===== src/rtl/instr_fetch_unit.sv =====
// Instruction fetch unit: program counter, single-outstanding instruction-memory
// read and instruction register, driven by a two-state IDLE/WAIT controller.
module instr_fetch_unit #(
    parameter int unsigned ADDR_W = 8,
    parameter int unsigned IR_W   = 16
) (
    input  logic              clk,
    input  logic              rst,
    input  logic              fetch_req,
    input  logic              jmp,
    input  logic              jmpz,
    input  logic              z,
    input  logic [ADDR_W-1:0] jmp_addr,
    output logic [ADDR_W-1:0] imem_addr,
    output logic              imem_rd,
    input  logic [IR_W-1:0]   imem_data,
    output logic [IR_W-1:0]   IR,
    output logic              ir_valid,
    output logic              busy,
    output logic [ADDR_W-1:0] pc
);

    typedef enum logic [0:0] {StIdle, StWait} state_e;

    state_e            state_q, state_d;
    logic [ADDR_W-1:0] pc_q, pc_d;
    logic [IR_W-1:0]   ir_q, ir_d;
    logic              ir_valid_q, ir_valid_d;
    logic              rd_issue;
    logic              jump_taken;

    assign jump_taken = jmp | (jmpz & z);

    always_comb begin
        state_d    = state_q;
        pc_d       = pc_q;
        ir_d       = ir_q;
        ir_valid_d = 1'b0;
        rd_issue   = 1'b0;
        unique case (state_q)
            StIdle: begin
                // A taken jump pre-empts a simultaneous fetch request.
                if (jump_taken) begin
                    pc_d = jmp_addr;
                end else if (fetch_req) begin
                    rd_issue = 1'b1;
                    state_d  = StWait;
                end
            end
            StWait: begin
                ir_d       = imem_data;
                pc_d       = pc_q + ADDR_W'(1);
                ir_valid_d = 1'b1;
                state_d    = StIdle;
            end
            default: state_d = StIdle;
        endcase
    end

    always_ff @(posedge clk or posedge rst) begin
        if (rst) begin
            state_q    <= StIdle;
            pc_q       <= '0;
            ir_q       <= '0;
            ir_valid_q <= 1'b0;
        end else begin
            state_q    <= state_d;
            pc_q       <= pc_d;
            ir_q       <= ir_d;
            ir_valid_q <= ir_valid_d;
        end
    end

    // Strobe is masked by reset so memory sees no read while the block is held.
    assign imem_rd   = rd_issue & ~rst;
    assign imem_addr = pc_q;
    assign IR        = ir_q;
    assign ir_valid  = ir_valid_q;
    assign busy      = (state_q == StWait);
    assign pc        = pc_q;

endmodule


===== config.mk =====
export PLATFORM = ihp-sg13g2
export DESIGN_NAME = instr_fetch_unit
export DESIGN_NICKNAME = d
export VERILOG_FILES = /design/src/rtl/instr_fetch_unit.sv
export SDC_FILE = /design/constraint.sdc
export NUM_CORES = 1
export LEC_CHECK = 0
export BUFFER_PORTS_ARGS = -buffer_cell sg13g2_buf_4
export CELL_PAD_IN_SITES_DETAIL_PLACEMENT = 0
export CELL_PAD_IN_SITES_GLOBAL_PLACEMENT = 2
export CORE_MARGIN = 18
export CORE_UTILIZATION = 29
export DETAILED_ROUTE_END_ITERATION = 8
export GPL_TIMING_DRIVEN = 0
export PLACE_DENSITY_LB_ADDON = 0.1
export SYNTH_ARGS = -nofsm -noshare
export SYNTH_HDL_FRONTEND = slang
export SYNTH_SLANG_ARGS = --single-unit

===== constraint.sdc =====
create_clock -name clk -period 1.05 [get_ports clk]
set_input_delay 0 -clock clk [delete_from_list [all_inputs] [get_ports clk]]
set_output_delay 0 -clock clk [all_outputs]
set_load 0.05 [all_outputs]

=== After elaboration in Yosys (flattened, before gate mapping) ===
Index checks and enable logic that the tools add are counted.

* Add/subtract/negate cells: 1
* Equality and inequality tests: 1
* Muxes and demuxes: 7
* Bitwise gates (word level): 5

{| class="wikitable"
|+ Operator list
! cell !! count
|-
| one-hot mux 8 bit (2 select lines) || 1
|-
| adder 8 x 1 -> 8 bit, second input constant || 1
|-
| two-way mux 8 bit || 1
|-
| two-way mux 1 bit || 4
|-
| bitwise AND 1 bit || 2
|-
| != test 2 bit, second input constant || 1
|-
| inverter 1 bit || 2
|-
| one-hot mux 1 bit (2 select lines) || 1
|-
| bitwise OR 1 bit || 1
|}

* Bits in registers: 26
* Output and inout bits: 35

=== Logic depth before layout (Yosys ltp) ===
Gate-level depths: netlist of run 1.

* Depth after elaboration: 5
* Mapped depth: 5
* Gate-level depth less buffers: 4

=== Worst setup path before layout of run 1 ===
Ideal clock, no wire load.

* Path type: register -> register
* From: register pc_q[0], in the netlist imem_addr[0]
* To: register pc_q[7], in the netlist imem_addr[7]
* Arrival: 0.883 ns
* Required time: 0.926 ns
* Slack: 0.042 ns
* Cell stages (with the launch flop): 5
* Path through: dfrbpq_1 nand4_1 nor3_1 xnor2_1 o21ai_1

* Word-level cells in the longest chain between the ends: 2

{| class="wikitable"
|+ RTL lines
! element !! line !! text
|-
| start, declared || 26 || <nowiki>logic [ADDR_W-1:0] pc_q, pc_d;</nowiki>
|-
| start signal, assigned || 68 || <nowiki>pc_q <= pc_d;</nowiki>
|-
| adder 8 x 1 -> 8 bit || 52 || <nowiki>pc_d = pc_q + ADDR_W'(1);</nowiki>
|-
| one-hot mux 8 bit (2 select lines) || 40 || <nowiki>unique case (state_q)</nowiki>
|}

No other way between the ends.
A chain may end at the register's enable or synchronous reset.

=== Worst setup path after layout of run 1 ===
* From: register state_q, in the netlist busy
* To: output imem_rd

* Word-level cells in the longest chain between the ends: 2

{| class="wikitable"
|+ RTL lines
! element !! line !! text
|-
| start, declared || 25 || <nowiki>state_e state_q, state_d;</nowiki>
|-
| start signal, assigned || 62 || <nowiki>state_q <= StIdle;</nowiki>
|-
| start signal, assigned || 67 || <nowiki>state_q <= state_d;</nowiki>
|-
| two-way mux 1 bit || 40 ||
|-
| net rd_issue || 29 || <nowiki>logic rd_issue;</nowiki>
|-
| bitwise AND 1 bit || 75 || <nowiki>assign imem_rd = rd_issue & ~rst;</nowiki>
|-
| end, declared || 15 || <nowiki>output logic imem_rd,</nowiki>
|}

The timed path passes the listed nets, and every way through them passes these cells.

==> results of run 1 <==
[worst paths after layout]
check / startpoint / endpoint / slack [ps] / cells past startpoint
setup reg to reg: imem_addr[0] / imem_addr[7] / 110 / 6
min in group asynchronous: rst / imem_addr[6] / 270 / 4
hold reg to reg: IR[7] / IR[7] / 320 / 1
max in group asynchronous: rst / IR[9] / 580 / 4
setup / recovery: busy / imem_rd / 80 / 6
hold / removal: imem_data[1] / IR[1] / 6 / 2
[cells in the mapped netlist]
cell type | n | share of area
sg13g2_dfrbpq_1 | 26 | 0.59
sg13g2_nor2b_2 | 1 | 0.0059
sg13g2_a22oi_1 | 2 | 0.010
sg13g2_nor3_1 | 1 | 0.0042
sg13g2_mux2_1 | 17 | 0.14
sg13g2_buf_1 | 8 | 0.027
sg13g2_inv_1 | 8 | 0.020
sg13g2_nand3_1 | 4 | 0.017
sg13g2_a21oi_1 | 7 | 0.029
sg13g2_nand2b_2 | 1 | 0.0067
sg13g2_nand3b_1 | 1 | 0.0059
sg13g2_and4_1 | 1 | 0.0067
sg13g2_o21ai_1 | 10 | 0.042
sg13g2_nand2_1 | 4 | 0.013
sg13g2_or2_1 | 2 | 0.0084
sg13g2_nor4_1 | 1 | 0.0050
sg13g2_nor2_1 | 2 | 0.0067
sg13g2_buf_2 | 2 | 0.0084
sg13g2_buf_8 | 1 | 0.011
sg13g2_xnor2_1 | 1 | 0.0067
sg13g2_and2_1 | 2 | 0.0084
sg13g2_nand4_1 | 3 | 0.015
sg13g2_a21o_1 | 2 | 0.012
[state kept, by name, summed over array words and instances (netlist names)]
name       flops
IR            16
imem_addr      8
busy           1
ir_valid       1
[area by class of cell]
type,count,area [sq um],area share
Clock buffer,5,72.6,0.0198
Clock inverter,2,10.9,0.00297
Inverter,8,43.5,0.0119
Timing Repair Buffer,101,1440,0.392
Multi-Input combinational cell,62,748,0.204
Sequential cell,26,1280,0.348
Buffer,10,76.2,0.0208
[what timing repair did]
item	4_1_cts	5_1_grt
cloned	0	0
hold endpoints to repair	19	1
pin swaps	1	3
endpoints found under the setup margin	12	12
gates resized for setup	4	5
setup buffers	2	5
hold buffers	19	1
[per-stage QoR]
| stage | hold slack, ps | util | TNS (ps) | power (mW) | worst slack [ps] |
|---|---|---|---|---|---|
| global route | 2.53 | 0.513 | 0 | 3.11 | 2.27 |
| detailed placement | 168 | 0.443 | -971 | 2.54 | -116 |
| global placement | 162 | 0.433 | 0 | 2.52 | 80.2 |
| CTS | 0.249 | 0.503 | 0 | 2.99 | 1.22 |
| floorplan | 95.0 | - | 0 | 2.15 | 42.5 |
| finish | 6.19 | 0.513 | 0 | 2.97 | 81.7 |
[metal layers]
metal / track usage / up-vias / wire, microns / share of wire
Metal1: - / 601 / - / -
Metal2: 0.131 / 461 / 3000 / 0.55
Metal3: 0.0844 / 4 / 2480 / 0.45
Metal4: 0 / 0 / 7 / 0.0013
Metal5: 0 / - / 0 / 0
[where the power goes]
| part | switching, mW | total (mW) | internal, mW |
|---|---|---|---|
| Sequential | 0.0790 | 1.61 | 1.53 |
| Clock | 0.214 | 0.396 | 0.182 |
| Combinational | 0.532 | 0.965 | 0.433 |
| Total | 0.824 | 2.97 | 2.15 |
[logic make-up (layout without fill, tap and decap cells)]
| family | after synthesis | count (layout) |
|---|---|---|
| multiplexers | 17 | 17 |
| buffers and inverters | 19 | 126 |
| flip-flops | 26 | 26 |
| XOR/XNOR | 1 | 1 |
| AND/OR/NAND/NOR | 23 | 23 |
| AO/OA/AOI/OAI | 21 | 21 |
==> impl_metrics.env, run 1 <==
export IMPL_clock_tree_from_tritoncts="built"
export IMPL_drt_total_wl_microns=5480
export IMPL_layout_cell_area_non_filler_sq_mm=0.00366
export IMPL_number_of_antenna_violations_at_the_first_check_in_global_routing=0
export IMPL_routed_via_density=4.98
export IMPL_synth_seq_cells=26
export IMPL_io_pins=65
export IMPL_final_cell_mix="sg13g2_buf_4 (69), sg13g2_dfrbpq_1 (25), sg13g2_buf_1 (21)"
export IMPL_synth_area_sq_mm=0.00216
export IMPL_synth_simple_gate_area_share=0.103
export IMPL_drive_above_1_share=0.364
export IMPL_first_global_vias=1223
export IMPL_final_fill_count=412
export IMPL_power_density_mw_per_mm2=812
export IMPL_finalMaxSlewViolations=0
export IMPL_die_w_microns=122
export IMPL_outcome="finished clean"
export IMPL_die_area_sq_mm=0.0150
export IMPL_post_layout_nonfiller_instances=214
export IMPL_grt_total_usage=0.0524
export IMPL_wl_per_cell_microns=25.6
export IMPL_cts_sinks=26
export IMPL_place_gp_congestion=0.492
export IMPL_crit_slowest_cell="sg13g2_dfrbpq_2"
export IMPL_start_util=0.303
export IMPL_drv_fanout=0
export IMPL_numPortBuffers=64
export IMPL_min_period_over_period=0.922
export IMPL_drv_cap=0
export IMPL_clk_pin_slew_worst_paths_ps=50
export IMPL_finalHoldViolations=0
export IMPL_ir_worst_vdd_mv=7.42
export IMPL_globalRouteOverflowTotal=0
export IMPL_clockBufferDepth=2
export IMPL_cp_data_required_time_ps=1050
export IMPL_cpLargestDelayFamily="simple AND/OR/NAND/NOR gates"
export IMPL_worst_slew_margin_rel=0.889
export IMPL_std_cell_rows=22
export IMPL_critical_path_startpoint_type="flop"
export IMPL_clk_skew_ps=8.08
export IMPL_synth_area_mux_share=0.143
export IMPL_detailroute_via_count=1066
export IMPL_synth_compound_gate_area_share=0.0930
export IMPL_ctsRootBufferMaster="sg13g2_buf_4"
export IMPL_drt_pre_antenna_iters=4
export IMPL_yosys_area_share_xor_xnor=0.00671
export IMPL_dpl_instance_area_sq_mm=0.00317
export IMPL_critical_path_max_stage_delay_ps=220
export IMPL_die_height_microns=122
export IMPL_synthesis_yosys_warnings=1
export IMPL_timing_final_crit_period_ps=968
export IMPL_path_buf_inv=2
export IMPL_leakage_power_figure_nw=250
export IMPL_syn_num_nets=137
export IMPL_diodes=0
export IMPL_iter_0_drt_violations=36
export IMPL_synth_comb_area_leader="multiplexers"
export IMPL_critPathArrivalTime_ps=970
export IMPL_drcViolationCount=0
export IMPL_worst_setup_path_type="flop to primary output"
export IMPL_synth_lib_cells_used_distinct=23
export IMPL_kind_of_end_point_of_the_critical_path="primary output"
export IMPL_hp_class="input port to flop"
export IMPL_place_detailed_hpwl_microns=4240
export IMPL_synth_yosys_seq_area_share=0.588
export IMPL_tap_cell_count=0
export IMPL_grt_max_degree=9
export IMPL_path_max_fanout=6
export IMPL_setup_violations=0
export IMPL_numCtsBuffers=5
export IMPL_synthesized_area_divided_by_synthesized_cell_count_sq_um=20.2
export IMPL_final_nets=244
export IMPL_grt_setup_unrepaired="false"
export IMPL_drtAntennaViolNets=0
export IMPL_layout_commonest_cell="sg13g2_buf_4"
export IMPL_crit_top_cell="sg13g2_and2_1"
export IMPL_syn2layout_area_growth_pct=69.2
export IMPL_ordered_list_of_cells_on_the_worst_path="buf_16 -> or2_1 -> nor2b_2 -> and2_1 -> and2_1 -> buf_8"
export IMPL_coreArea_sq_mm=0.00715
export IMPL_synthCells=107
export IMPL_clkLatencyLatePin_ps=200
export IMPL_cts_htree_levels=2
export IMPL_grt_first_pass_wirelength_microns=8490
export IMPL_worst_pin_slew_ps=278
export IMPL_place_detailed_instances=181
export IMPL_fmax_mhz=1030
Note: power is estimated with default switching activity, not from simulation.
==> run 2, diff against run 1 <==
Settings changed: PLACE_DENSITY_LB_ADDON 0.1 to 0.12, RECOVER_POWER set to 25.
==> impl_metrics.env, run 2 (synthesis results as in run 1) <==
export IMPL_iter_0_drt_violations=38
export IMPL_setup_total_negative_slack_ps=0
export IMPL_final_nets=247
export IMPL_fmax_mhz=1000
export IMPL_ir_worst_vdd_mv=5.29
export IMPL_place_gp_congestion=0.524
export IMPL_coreArea_sq_mm=0.00715
export IMPL_diodes=0
export IMPL_drv_cap=0
export IMPL_cts_htree_levels=2
export IMPL_wl_per_cell_microns=25.3
export IMPL_setup_violations=0
export IMPL_power_density_mw_per_mm2=806
export IMPL_power_frac_seq=0.543
export IMPL_leakage_power_figure_nw=246
export IMPL_cp_data_required_time_ps=1050
export IMPL_critical_path_startpoint_type="flop"
export IMPL_timing_final_crit_period_ps=996
export IMPL_worst_pin_slew_ps=261
export IMPL_total_switching_power_mw=0.825
export IMPL_critPathArrivalTime_ps=1000
export IMPL_numPortBuffers=64
export IMPL_die_w_microns=122
export IMPL_drt_pre_antenna_iters=4
export IMPL_drt_total_wl_microns=5480
export IMPL_clk_skew_ps=4.91
export IMPL_outcome="finished clean"
export IMPL_largest_reg_flops=16
export IMPL_grt_setup_unrepaired="true"
export IMPL_ctsRootBufferMaster="sg13g2_buf_4"
export IMPL_clock_power_share=0.133
export IMPL_detailroute_via_count=1095
export IMPL_kind_of_end_point_of_the_critical_path="primary output"
export IMPL_power_share_combinational=0.325
export IMPL_final_cell_mix="sg13g2_buf_4 (67), sg13g2_dfrbpq_1 (25), sg13g2_buf_1 (24)"
export IMPL_drcViolationCount=0
export IMPL_clkLatencyLatePin_ps=200
export IMPL_syn2layout_area_growth_pct=70.4
export IMPL_grt_total_usage=0.0537
export IMPL_metal4_wirelength_from_detailed_routing_microns=66
export IMPL_routed_via_density=5.05
export IMPL_worst_setup_path_type="flop to primary output"
export IMPL_finalMaxSlewViolations=0
export IMPL_drive_above_1_share=0.364
export IMPL_layout_cell_area_non_filler_sq_mm=0.00369
export IMPL_place_detailed_hpwl_microns=4220
export IMPL_die_area_sq_mm=0.0150
export IMPL_finalHoldViolations=0
export IMPL_grt_max_degree=9
export IMPL_grt_first_pass_wirelength_microns=8620
export IMPL_wl_metal3_microns=2450
export IMPL_worst_slew_margin_rel=0.896
export IMPL_min_period_over_period=0.949
export IMPL_globalRouteOverflowTotal=0
export IMPL_layout_commonest_cell="sg13g2_buf_4"
export IMPL_clk_pin_slew_worst_paths_ps=50
export IMPL_hp_class="input port to flop"
export IMPL_number_of_antenna_violations_at_the_first_check_in_global_routing=0
export IMPL_io_pins=65
export IMPL_routed_metal2_length_microns=2970
export IMPL_tap_cell_count=0
export IMPL_cts_sinks=26
export IMPL_drv_fanout=0
export IMPL_std_cell_rows=22
export IMPL_power_share_switching=0.278
export IMPL_drtAntennaViolNets=0
export IMPL_clockBufferDepth=2
export IMPL_clock_tree_from_tritoncts="built"
export IMPL_dpl_instance_area_sq_mm=0.00316
export IMPL_internal_power_mw=2.15
export IMPL_power_mw=2.97
export IMPL_die_height_microns=122
export IMPL_first_global_vias=1271
export IMPL_path_max_fanout=5
export IMPL_numCtsBuffers=5
export IMPL_start_util=0.303
run 2: worst max-delay path, cell delays in order, from the launching register on:
cell and delay [ps]:
sg13g2_dfrbpq_2 220, sg13g2_buf_16 80, sg13g2_or2_1 120, sg13g2_nor2b_2 60
sg13g2_and2_1 110, sg13g2_and2_2 120, sg13g2_buf_8 90
run 2: path summary, 6_finish.rpt:
| path | from | end | slack [ps] | cells after the start |
|---|---|---|---|---|
| max in group asynchronous | rst | IR[6] | 390 | 4 |
| setup reg to reg | imem_addr[0] | imem_addr[6] | 60 | 7 |
| hold / removal | jmp_addr[2] | imem_addr[2] | 30 | 3 |
| hold reg to reg | IR[4] | IR[4] | 320 | 1 |
| min in group asynchronous | rst | imem_addr[1] | 380 | 3 |
| setup / recovery | busy | imem_rd | 50 | 6 |
run 2: power by group through the flow:
stage	combinational [mW]	sequential [mW]	clock, mW
5_1_grt	1.02	1.63	0.440
4_1_cts	0.973	1.61	0.412
3_5_place_dp	0.913	1.63	0
6_report	0.965	1.61	0.395
2_1_floorplan	0.252	1.90	0
3_3_place_gp	0.886	1.64	0
run 2: routing by layer:
layer | vias up | GRT usage | share of wire
Metal1 | 607 | - | -
Metal2 | 474 | 0.132 | 0.54
Metal3 | 14 | 0.0881 | 0.45
Metal4 | 0 | 0 | 0.012
Metal5 | - | 0 | 0
run 2: stage by stage:
stage / util / instances / hold WS [ps] / setup slack (ps)
final: 0.516 / 217 / 33.4 / 53.6
after global routing: 0.516 / 217 / 18.5 / -28.8
after detailed placement: 0.442 / 180 / 167 / -118
after global placement: 0.433 / 171 / 161 / 81.9
after floorplan: - / 107 / 95.0 / 42.5
after CTS: 0.509 / 213 / 25.4 / 4.03
run 2: cell type report:
| cell class | count | area [sq um] |
|---|---|---|
| clock buffers | 5 | 72.6 |
| multi-input cells | 62 | 757 |
| flip-flops and latches | 26 | 1280 |
| clock inverters | 2 | 10.9 |
| plain buffers | 10 | 76.2 |
| fillers | 425 | 3460 |
| inverters | 8 | 43.5 |
| repair buffers | 104 | 1450 |
run 2: repair_timing:
item,CTS,global route
gates cloned,0,0
pin swaps,2,2
setup buffers,6,5
hold buffers,20,0
endpoints found under the hold margin,20,0
setup endpoints to repair,11,6
gates resized for setup,5,5
==> run 3, diff against run 2 <==
Settings changed: CORE_UTILIZATION 29 to 32.
Clock period 1.05 ns to 1.21 ns, I/O delays scaled along.
==> impl_metrics.env, run 3 (synthesis results as in run 1) <==
export IMPL_finalMaxSlewViolations=0
export IMPL_power_mw=2.56
export IMPL_place_detailed_instances=180
export IMPL_cts_htree_levels=2
export IMPL_worst_slew_margin_rel=0.904
export IMPL_ordered_list_of_cells_on_the_worst_path="buf_8 -> buf_2 -> or2_1 -> nor2b_2 -> and2_1 -> and2_1 -> buf_4"
export IMPL_io_pins=65
export IMPL_final_cell_mix="sg13g2_buf_4 (66), sg13g2_dfrbpq_1 (26), sg13g2_buf_1 (18), sg13g2_dlygate4sd3_1 (18), sg13g2_mux2_1 (17)"
export IMPL_kind_of_end_point_of_the_critical_path="primary output"
export IMPL_grt_first_pass_wirelength_microns=8240
export IMPL_total_switching_power_mw=0.714
export IMPL_fmax_mhz=909
export IMPL_setup_total_negative_slack_ps=0
export IMPL_sequential_cell_area_sq_mm=0.00127
export IMPL_crit_top_cell="sg13g2_and2_1"
export IMPL_diodes=0
export IMPL_drv_cap=0
export IMPL_drtAntennaViolNets=0
export IMPL_die_height_microns=118
export IMPL_drt_total_wl_microns=5350
export IMPL_power_frac_seq=0.545
export IMPL_coreArea_sq_mm=0.00648
export IMPL_iter_0_drt_violations=69
export IMPL_path_max_fanout=8
export IMPL_tap_cell_count=0
export IMPL_drcViolationCount=0
export IMPL_wl_per_cell_microns=26.0
export IMPL_final_nets=236
export IMPL_hp_class="input port to flop"
export IMPL_largest_reg_flops=16
export IMPL_setup_violations=0
export IMPL_std_cell_rows=21
export IMPL_place_detailed_hpwl_microns=4210
export IMPL_r2r_start="busy"
export IMPL_cp_data_required_time_ps=1210
export IMPL_clock_tree_from_tritoncts="built"
export IMPL_cts_sinks=26
export IMPL_crit_slowest_cell="sg13g2_dfrbpq_1"
export IMPL_timing_final_crit_period_ps=1100
export IMPL_numPortBuffers=64
export IMPL_power_share_switching=0.279
export IMPL_critical_path_reg2reg_endpoint="imem_addr[0]"
export IMPL_regToRegSetupSlack_ps=150
export IMPL_power_density_mw_per_mm2=724
export IMPL_globalRouteOverflowTotal=0
export IMPL_drv_fanout=0
export IMPL_whs_ps=5.09
export IMPL_first_global_vias=1203
export IMPL_outcome="finished clean"
export IMPL_leakage_power_figure_nw=212
export IMPL_worst_pin_slew_ps=240
export IMPL_final_fill_count=368
export IMPL_critical_path_startpoint_type="flop"
export IMPL_clkLatencyLatePin_ps=200
export IMPL_clock_power_share=0.134
export IMPL_power_share_combinational=0.321
export IMPL_finalHoldViolations=0
export IMPL_syn2layout_area_growth_pct=63.2
export IMPL_worstRegToRegCells=7
export IMPL_area_of_the_multi_input_gates_sq_um=748
export IMPL_die_w_microns=118
export IMPL_final_util=0.545
export IMPL_min_period_over_period=0.909
export IMPL_detailroute_via_count=1073
export IMPL_place_gp_congestion=0.492
export IMPL_critPathArrivalTime_ps=1100
export IMPL_grt_max_degree=9
export IMPL_drive_above_1_share=0.354
export IMPL_clk_pin_slew_worst_paths_ps=50
export IMPL_critical_path_max_stage_delay_ps=210
export IMPL_worst_setup_path_endpoint="imem_rd"
export IMPL_routed_via_density=5.21
export IMPL_drt_pre_antenna_iters=4
export IMPL_post_layout_nonfiller_instances=206
export IMPL_grt_setup_unrepaired="false"
export IMPL_layout_commonest_cell="sg13g2_buf_4"
export IMPL_worst_setup_path_type="flop to primary output"
export IMPL_clockBufferDepth=2
export IMPL_internal_power_mw=1.84
export IMPL_start_util=0.334
export IMPL_ir_worst_vdd_mv=3.36
export IMPL_ctsRootBufferMaster="sg13g2_buf_4"
export IMPL_grt_total_usage=0.0547
export IMPL_cp_startpoint="busy"
export IMPL_number_of_antenna_violations_at_the_first_check_in_global_routing=0
export IMPL_numCtsBuffers=5
export IMPL_die_area_sq_mm=0.0140
export IMPL_clk_skew_ps=6.10
run 3: repair_timing:
| action | in CTS | in global routing |
|---|---|---|
| hold endpoints to repair | 18 | 0 |
| setup endpoints to repair | 1 | 5 |
| setup buffers | 1 | 0 |
| resized for setup | 0 | 2 |
| hold buffers | 18 | 0 |
run 3: layout make-up:
| cell class | instances | area share |
|---|---|---|
| clock buffer | 5 | 0.0205 |
| inverter | 8 | 0.0123 |
| multi-input combinational | 62 | 0.212 |
| sequential | 26 | 0.361 |
| buffer | 11 | 0.0282 |
| timing repair buffer | 92 | 0.364 |
| clock inverter | 2 | 0.00308 |
run 3: worst min-delay path by stage:
stage	slack (ps)	endpoint	startpoint	cells after the start
5_1_grt	2	IR[15]	imem_data[15]	2
4_1_cts	1	IR[15]	imem_data[15]	2
2_1_floorplan	90	busy	fetch_req	1
6_report	5	IR[15]	imem_data[15]	2
3_3_place_gp	160	busy	fetch_req	2
3_5_place_dp	160	busy	fetch_req	2
run 3: critical path: cells and delay by family, from the launching register on:
| kind | cells | cell delay (ps) |
|---|---|---|
| flops | 1 | 210 |
| simple gates | 4 | 380 |
| buf+inv | 3 | 320 |
run 3: per-stage QoR:
step	setup WS [ps]	area (sq um)
2_1_floorplan	202	2160
3_3_place_gp	246	3090
3_5_place_dp	57.8	3160
4_1_cts	42.4	3540
5_1_grt	32.1	3530
6_report	110	3530
run 3: per-layer routing:
| layer | vias up | share of wire | wire (microns) | GRT usage |
|---|---|---|---|---|
| Metal1 | 587 | - | - | - |
| Metal2 | 478 | 0.55 | 2920 | 0.140 |
| Metal3 | 8 | 0.45 | 2390 | 0.0858 |
| Metal4 | 0 | 0.0071 | 38 | 0 |
| Metal5 | - | 0 | 0 | 0 |
run 3: power by group through the flow:
stage                     Clock (mW)  Sequential, mW  Combinational, mW
after floorplan                    0            1.65              0.218
after global placement             0            1.42              0.770
after detailed placement           0            1.41              0.793
after CTS                      0.355            1.40              0.834
after global routing           0.393            1.41              0.866
final                          0.343            1.40              0.820
